**config.mk**
```make
export PLATFORM = ihp-sg13g2
export DESIGN_NAME = vblank_update_sequencer
export DESIGN_NICKNAME = d
export VERILOG_FILES = /design/src/rtl/pacman_video_pkg.sv /design/src/rtl/vga_frame_events.sv /design/src/rtl/vblank_update_sequencer.sv
export SDC_FILE = /design/constraint.sdc
export NUM_CORES = 1
export LEC_CHECK = 0
export BUFFER_PORTS_ARGS = -buffer_cell sg13g2_buf_2
export CAP_MARGIN = 20
export CORE_UTILIZATION = 40
export DETAILED_ROUTE_END_ITERATION = 12
export HOLD_SLACK_MARGIN = 0.02
export SYNTH_ARGS = -nofsm -noshare
export SYNTH_HDL_FRONTEND = slang
export SYNTH_SLANG_ARGS = --single-unit
```
**constraint.sdc**
```tcl
create_clock -name pix_clk -period 2.3 [get_ports pix_clk]
set_clock_uncertainty 0.2 [all_clocks]
set_input_delay 0.46 -clock pix_clk [delete_from_list [all_inputs] [get_ports pix_clk]]
set_output_delay 0.46 -clock pix_clk [all_outputs]
set_load 0.05 [all_outputs]
```
**src/rtl/pacman_video_pkg.sv**
```systemverilog
// pacman_video_pkg: shared 640x480 VGA timing defaults and the vblank update FSM state type.
package pacman_video_pkg;
    localparam int H_VISIBLE_AREA = 640;
    localparam int H_FRONT_PORCH  = 16;
    localparam int H_SYNC_PULSE   = 96;
    localparam int H_BACK_PORCH   = 48;
    localparam int V_VISIBLE_AREA = 480;
    localparam int V_FRONT_PORCH  = 10;
    localparam int V_SYNC_PULSE   = 2;
    localparam int V_BACK_PORCH   = 33;
    localparam int H_TOTAL = H_VISIBLE_AREA + H_FRONT_PORCH + H_SYNC_PULSE + H_BACK_PORCH;
    localparam int V_TOTAL = V_VISIBLE_AREA + V_FRONT_PORCH + V_SYNC_PULSE + V_BACK_PORCH;
    localparam int H_ADDR_WIDTH = $clog2(H_TOTAL);
    localparam int V_ADDR_WIDTH = $clog2(V_TOTAL);

    typedef enum logic [1:0] {IDLE, REQ, COMMIT} upd_state_t;
endpackage

```
**src/rtl/vga_frame_events.sv**
```systemverilog
// vga_frame_events: combinational vblank-start and frame-start strobes decoded from beam coordinates.
module vga_frame_events #(
    parameter int H_ADDR_WIDTH   = pacman_video_pkg::H_ADDR_WIDTH,
    parameter int V_ADDR_WIDTH   = pacman_video_pkg::V_ADDR_WIDTH,
    parameter int V_VISIBLE_AREA = pacman_video_pkg::V_VISIBLE_AREA
) (
    input  logic                    pix_clk,
    input  logic                    rst,
    input  logic [H_ADDR_WIDTH-1:0] sx,
    input  logic [V_ADDR_WIDTH-1:0] sy,
    output logic                    vb_start,
    output logic                    fr_start
);
    // Clock and reset are part of the shared port shape; the decode itself needs neither.
    logic unused_clk_rst;
    assign unused_clk_rst = pix_clk ^ rst;

    assign vb_start = (sx == '0) && (sy == V_ADDR_WIDTH'(V_VISIBLE_AREA));
    assign fr_start = (sx == '0) && (sy == '0);
endmodule

```
**src/rtl/vblank_update_sequencer.sv**
```systemverilog
// vblank_update_sequencer: walks update slots via req/ack during vblank, then pulses commit;
// also keeps the frame counter, animation phase and sticky overrun/timeout flags.
module vblank_update_sequencer #(
    parameter int H_VISIBLE_AREA = pacman_video_pkg::H_VISIBLE_AREA,
    parameter int H_FRONT_PORCH  = pacman_video_pkg::H_FRONT_PORCH,
    parameter int H_SYNC_PULSE   = pacman_video_pkg::H_SYNC_PULSE,
    parameter int H_BACK_PORCH   = pacman_video_pkg::H_BACK_PORCH,
    parameter int V_VISIBLE_AREA = pacman_video_pkg::V_VISIBLE_AREA,
    parameter int V_FRONT_PORCH  = pacman_video_pkg::V_FRONT_PORCH,
    parameter int V_SYNC_PULSE   = pacman_video_pkg::V_SYNC_PULSE,
    parameter int V_BACK_PORCH   = pacman_video_pkg::V_BACK_PORCH,
    parameter int N_SLOTS        = 4,
    parameter int TIMEOUT_CYCLES = 1024,
    parameter int ANIM_DIV       = 8,
    localparam int H_ADDR_WIDTH  = $clog2(H_VISIBLE_AREA + H_FRONT_PORCH + H_SYNC_PULSE + H_BACK_PORCH),
    localparam int V_ADDR_WIDTH  = $clog2(V_VISIBLE_AREA + V_FRONT_PORCH + V_SYNC_PULSE + V_BACK_PORCH),
    localparam int SLOT_W        = $clog2(N_SLOTS)
) (
    input  logic                    pix_clk,
    input  logic                    rst,
    input  logic [H_ADDR_WIDTH-1:0] sx,
    input  logic [V_ADDR_WIDTH-1:0] sy,
    output logic                    upd_req,
    output logic [SLOT_W-1:0]       upd_slot,
    input  logic                    upd_ack,
    output logic                    commit,
    output logic                    busy,
    output logic [7:0]              frame_cnt,
    output logic                    anim_phase,
    output logic                    err_overrun,
    output logic                    err_timeout,
    input  logic                    clear_err
);
    import pacman_video_pkg::*;

    localparam int TO_W  = $clog2(TIMEOUT_CYCLES + 1);
    localparam int DIV_W = $clog2(ANIM_DIV + 1);

    upd_state_t        state, state_nx;
    logic [SLOT_W-1:0] slot, slot_nx;
    logic [TO_W-1:0]   wait_cnt, wait_nx;
    logic [DIV_W-1:0]  anim_div;
    logic              vb_start, fr_start, timed_out, div_wrap, set_to, set_ov;

    vga_frame_events #(
        .H_ADDR_WIDTH  (H_ADDR_WIDTH),
        .V_ADDR_WIDTH  (V_ADDR_WIDTH),
        .V_VISIBLE_AREA(V_VISIBLE_AREA)
    ) u_events (
        .pix_clk (pix_clk),
        .rst     (rst),
        .sx      (sx),
        .sy      (sy),
        .vb_start(vb_start),
        .fr_start(fr_start)
    );

    assign timed_out = wait_cnt == TO_W'(TIMEOUT_CYCLES - 1);
    assign div_wrap  = anim_div == DIV_W'(ANIM_DIV - 1);

    always_ff @(posedge pix_clk) begin
        if (rst) begin
            state       <= IDLE;
            slot        <= '0;
            wait_cnt    <= '0;
            anim_div    <= '0;
            frame_cnt   <= '0;
            anim_phase  <= 1'b0;
            err_overrun <= 1'b0;
            err_timeout <= 1'b0;
        end else begin
            state    <= state_nx;
            slot     <= slot_nx;
            wait_cnt <= wait_nx;
            if (vb_start) begin
                frame_cnt  <= frame_cnt + 8'd1;
                anim_div   <= div_wrap ? '0 : anim_div + 1'b1;
                anim_phase <= anim_phase ^ div_wrap;
            end
            // A new error in the same cycle as clear_err must not be lost.
            err_overrun <= set_ov | (err_overrun & ~clear_err);
            err_timeout <= set_to | (err_timeout & ~clear_err);
        end
    end

    always_comb begin
        state_nx = state;
        slot_nx  = slot;
        wait_nx  = wait_cnt;
        set_to   = 1'b0;
        set_ov   = 1'b0;
        if (state == IDLE) begin
            if (vb_start) begin
                state_nx = REQ;
                slot_nx  = '0;
                wait_nx  = '0;
            end
        end else if (state == COMMIT) begin
            state_nx = IDLE;
        end else if (fr_start) begin
            // Visible frame began before all slots were updated: abandon without commit.
            state_nx = IDLE;
            set_ov   = 1'b1;
        end else if (upd_ack || timed_out) begin
            set_to   = ~upd_ack;
            state_nx = (slot == SLOT_W'(N_SLOTS - 1)) ? COMMIT : REQ;
            slot_nx  = slot + 1'b1;
            wait_nx  = '0;
        end else begin
            wait_nx = wait_cnt + 1'b1;
        end
    end

    assign upd_req  = state == REQ;
    assign upd_slot = upd_req ? slot : '0;
    assign commit   = state == COMMIT;
    assign busy     = state != IDLE;
endmodule

```
==> flow_summary.ini, run 1 <==
[run_status]
status = finished, final reports clean

[clock_tree]
clkSinkCount = 30
clock-root-buffer = buf_4
cts_tree = built
clock_latency_ns = 0.22
ctsHoldBuffers = 0
h-tree-depth = 3
cts_resized = 0
numCtsBuffers = 9
cts_setup_buffers = 0
clkTransAtPathRegs_ns = 0.04
cts_buffer_depth = 2

[placement]
gp_congestion = 0.5197
io_buffer_count = 39
place_ws_ns = 0.3064
dp_hpwl_um = 4528

[die]
tap_cells = 0
fp.dieH_um = 123.4
die_w_um = 123.4
core_mm2 = 0.007637
initial_utilization = 0.4089
rows = 23
pin_count = 40
die_area_mm2 = 0.01522

[global_routing]
grt_overflow = 0
grt_max_degree = 9
antenna_found_initial = 0
gr-usage-all-layers = 0.05434
grt_pass1_vias = 1558
grt_pass1_wl_um = 9338

[synthesis]
synth_warnings = 1
syn_area_per_cell_um2 = 15.69
ys_ff_latch = 30
yosys-top-cells-area = dfrbpq_1 (47%), nor2_1 (5.3%), and2_1 (4.1%)
syn-cell-area_mm2 = 0.003123
synth_area_leader_cell = dfrbpq_1
postSynthCellCount = 199
yosysTopAreaCellShare = 0.4707
synth_cell_types = 32
synth_seq_area_share = 0.4707

[critical_path]
path_class = in2reg
startpoint = sx[7]
cp.arrival_ns = 1.66
startpoint_type = input port
required_ns = 2.19
setup.worst_path.end = wait_cnt[5]
cpMaxStageDelayCell = and4_1
reg2reg_to = wait_cnt[1]
critPathCaptureType = flop
cpPeakStageDelay_ns = 0.28
cp_max_fo = 8
reg2reg_from = wait_cnt[2]
reg2reg_slack_ns = 0.75
worst_r2r_path_depth = 5
path_cells = buf_2 -> nor4_2 -> and4_1 -> buf_1 -> nand3_1 -> nand3_1 -> buf_1 -> a22oi_1

[timing]
fin_setup_tns_ns = 0
min_period_ns = 1.764
hold_violations = 0
grt_setup_unrepaired = no
setup_viol = 0
drv_fanout = 0
fmax_ghz = 0.5670
setup_ws_ns = 0.5364
relSlewSlack = 0.7974
worst_pin_slew_ns = 0.5081
final.period_utilization = 0.7668
final_max_slew_viol_count = 0

[drt]
drcViolationCount = 0
drtIter0Drc = 76
first_pass_iters = 4
via_per_inst = 5.424
wl_um = 5670
routedWlPerCell_um = 20.40
ant_nets = 0
vias = 1508

[finish]
fin_nets = 302
multi_input_area_mm2 = 0.001477
syn_to_final_growth_pct = 21.79
diodes = 0
seq_area_mm2 = 0.001470
final_cell_mix = buf_2 (39), dfrbpq_1 (30), tiehi (30)
final_common_cell = buf_2
nFillCells = 462
drive_gt1_frac = 0.1942

[pwr]
powerDensity_mw_per_mm2 = 264.4
p_leak_nw = 251.6
vdd_drop_max_mv = 1.575

[worst_hold_path]
hold_class = reg2reg

[run]
maxCapViolCount = 0
==> synthesized netlist by cell type <==
master    number
a21oi_1        9
nor4_2         5
or4_1          1
or3_1          5
nand4_1        7
xor2_1         3
nor3_1         3
nor4_1         6
inv_1         17
and2_1        14
buf_4          1
buf_8          1
tiehi          1
dfrbpq_1      30
a221oi_1       2
nor2b_1        4
a22oi_1        9
mux2_1         2
buf_1          4
nand3_1        9
a21o_1         2
and4_1         2
buf_2          1
and3_2         1
and3_1         1
xnor2_1        5
or2_1          2
nand2_1       11
nor2_1        23
nand3b_1       2
o21ai_1       13
nand2b_1       3
==> routing by layer <==
layer / GRT usage / up-vias / wire length (µm)
Metal1: - / 847 / -
Metal2: 0.1484 / 648 / 3326
Metal3: 0.07828 / 13 / 2269
Metal4: 0 / 0 / 74
Metal5: 0 / - / 0
==> metrics by stage <==
stage                     cells  cell area (µm²)    util  power (mW)  hold WS [ns]
after floorplan             228             3333       -      0.7277       0.05741
after global placement      267             3661  0.4794      0.7451       0.07082
after detailed placement    267             3661  0.4794      0.7456       0.07653
after CTS                   278             3803  0.4980       1.012       0.08697
after global routing        278             3803  0.4980       1.041       0.09307
final                       278             3803  0.4980       1.005       0.08058
==> how the worst min path moves through the flow <==
stage                     start          end  slack, ns  cells after the start
floorplan           anim_div[3]  anim_div[3]       0.06                      2
global placement    anim_div[3]  anim_div[3]       0.07                      2
detailed placement  anim_div[3]  anim_div[3]       0.08                      2
CTS                 anim_div[3]  anim_div[3]       0.09                      2
global route        anim_div[3]  anim_div[3]       0.09                      2
finish              anim_div[3]  anim_div[3]       0.08                      2
==> critical path: cells and delay by family <==
family,cells,cell delay [ns]
and+or+nand+nor,4,0.69
AOI/OAI and AO/OA,1,0.08
buffers and inverters,3,0.42
==> report_power, final <==
part / internal (mW) / switching [mW]
sequential: 0.705 / 0.000000336
clock: 0.145 / 0.121
combinational: 0.0141 / 0.0196
==> state kept, by name, indices dropped and copies added (netlist names) <==
name / cells
anim_div: 4
anim_phase: 1
err_overrun: 1
err_timeout: 1
frame_cnt: 8
slot: 2
state: 2
wait_cnt: 11
==> area by class of cell <==
| type | count | area share |
|---|---|---|
| clock buffer | 9 | 0.03435 |
| clock inverter | 2 | 0.002863 |
| inverter | 17 | 0.02433 |
| multi-input combinational | 144 | 0.3884 |
| sequential | 30 | 0.3864 |
| tie | 30 | 0.05725 |
| timing repair buffer | 46 | 0.1064 |
==> cells by family after synthesis <==
group | after synthesis | synth area share
AOI/OAI and AO/OA | 35 | 0.1126
xor gates and xnor gates | 8 | 0.03719
buffers and inverters | 24 | 0.05404
DFF | 30 | 0.4707
muxes | 2 | 0.01162
other | 1 | 0.002324
and+or+nand+nor | 99 | 0.3115
Note: power is estimated with default switching activity, not from simulation.
==> run 2, diff against run 1 <==
Clock period 2.3 ns to 1.6 ns, I/O delays scaled along.
==> run 2 against run 1 <==
Against the previous run:
- clock power rose by 47%
- non-clock buffer count grew 18
- sequential cell count unchanged
- die area unchanged
- register-to-register slack worse by 0.53 ns
- core utilization grew 2.1 points
- final cell count rose by 6.5%
- sequential power rose by 43%
- combinational power up 52%
- first-iteration DRC count fell by 30%
==> flow_summary.ini, run 2 (synthesized netlist as in run 1, its figures left out) <==
[critical_path]
cpMaxStageDelayCell = dfrbpq_1
path_class = reg2out
critPathTopFamily = flip-flops
crit_buf_inv = 2
worst_r2r_path_depth = 5
startpoint_type = flop
reg2reg_to = slot[1]
critPathCaptureType = output port
path_cells = inv_1 -> nor2_1 -> and2_1 -> buf_2
required_ns = 1.08
cp_max_fo = 5
cp.arrival_ns = 0.95
reg2reg_from = wait_cnt[2]
reg2reg_slack_ns = 0.22
cpPeakStageDelay_ns = 0.26

[clock_tree]
cts_tree = built
clock-root-buffer = buf_4
cts_setup_buffers = 0
clkSinkCount = 30
h-tree-depth = 3
numCtsBuffers = 9
clkTransAtPathRegs_ns = 0.04
clock_latency_ns = 0.23
cts_buffer_depth = 2

[timing]
setup_viol = 0
fmax_ghz = 0.6785
final.period_utilization = 0.9212
hold_violations = 0
drv_fanout = 0
fin_setup_tns_ns = 0
min_period_ns = 1.474
setup_ws_ns = 0.1261
worst_pin_slew_ns = 0.2732
final_max_slew_viol_count = 0
whs_ns = 0.07997
grt_setup_unrepaired = no
relSlewSlack = 0.8911

[die]
fp.dieH_um = 123.4
die_w_um = 123.4
pin_count = 40
initial_utilization = 0.4089
core_mm2 = 0.007637
rows = 23
tap_cells = 0
die_area_mm2 = 0.01522

[global_routing]
grt_pass1_wl_um = 9597
grt_max_degree = 9
grt_overflow = 0
antenna_found_initial = 0
gr-usage-all-layers = 0.05606
grt_pass1_vias = 1644

[worst_hold_path]
worstHoldEndpoint = anim_div[3]
hp-start = anim_div[3]
whs_path_depth = 2
hold_class = reg2reg

[pwr]
switchingPower_mw = 0.2113
p_leak_nw = 243.4
internal_power_mw = 1.245
p_comb_frac = 0.035
swShare = 0.1451
powerDensity_mw_per_mm2 = 367.4
pwr-share-clk = 0.269
vdd_drop_max_mv = 2.089
power_frac_seq = 0.696

[finish]
reg_top3 = wait_cnt: 11 flops, frame_cnt: 8 flops, anim_div: 4 flops
final_cell_mix = buf_2 (41), dfrbpq_1 (30), tiehi (30)
drive_gt1_frac = 0.2027
final_common_cell = buf_2
fin_nets = 320
diodes = 0
final_area_mm2 = 0.003963
nFillCells = 456
syn_to_final_growth_pct = 26.90
largest_reg_flops = 11
regMostFlops = wait_cnt
final_util = 0.5189

[placement]
dp_hpwl_um = 4638
io_buffer_count = 39
gp_congestion = 0.5161
place_ws_ns = -0.08084
placed_cell_area_mm2 = 0.003818

[drt]
ant_nets = 0
via_per_inst = 5.517
wl_um = 5781
drtIter0Drc = 53
drcViolationCount = 0
vias = 1633
first_pass_iters = 4
routedWlPerCell_um = 19.53

[run_status]
status = finished, final reports clean

[run]
maxCapViolCount = 0
==> run 2: worst max path at each step <==
stage	start	cells past startpoint	slack (ns)	to
2_1_floorplan	sx[7]	6	0.07	frame_cnt[4]
3_3_place_gp	sy[1]	7	-0.03	wait_cnt[3]
3_5_place_dp	sy[1]	7	-0.08	wait_cnt[1]
4_1_cts	state[0]	3	0.08	busy
5_1_grt	state[0]	4	0.009	upd_slot[1]
6_report	state[0]	4	0.13	upd_slot[1]
==> run 2: final cells by class <==
type | instances | area (µm²) | area share
Multi-Input combinational cell | 144 | 1481 | 0.3736
Clock buffer | 9 | 130.6 | 0.03297
Inverter | 17 | 92.53 | 0.02335
Tie cell | 30 | 217.7 | 0.05495
Sequential cell | 30 | 1470 | 0.3709
Clock inverter | 2 | 10.89 | 0.002747
Timing Repair Buffer | 64 | 560.7 | 0.1415
==> run 2: layer usage <==
metal | routed length [µm] | GRT usage | vias up
Metal3 | 2377 | 0.08287 | 40
Metal1 | - | - | 884
Metal2 | 3208 | 0.1478 | 709
Metal5 | 0 | 0 | -
Metal4 | 195 | 0.002463 | 0
==> run 2: worst register-to-register path, delay by kind of cell (launching register included) <==
family / cells / stage delay, ns
DFF: 1 / 0.22
and+or+nand+nor: 5 / 0.86
==> run 2: what timing repair did <==
item | 4_1_cts | 5_1_grt
gates resized for setup | 0 | 1
hold buffers | 0 | 0
hold endpoints to repair | 0 | 0
endpoints found under the setup margin | 0 | 1
==> run 2: power by group through the flow <==
| stage | logic, mW | registers [mW] | clock network, mW |
|---|---|---|---|
| after floorplan | 0.0217 | 1.02 | 0 |
| after global placement | 0.0493 | 1.02 | 0 |
| after detailed placement | 0.0505 | 1.02 | 0 |
| after CTS | 0.0505 | 1.01 | 0.407 |
| after global routing | 0.0575 | 1.01 | 0.444 |
| final | 0.0513 | 1.01 | 0.392 |
==> run 2: stage by stage <==
stage | power, mW | instances
floorplan | 1.046 | 228
finish | 1.456 | 296
detailed placement | 1.075 | 285
CTS | 1.470 | 296
global route | 1.513 | 296
global placement | 1.074 | 285
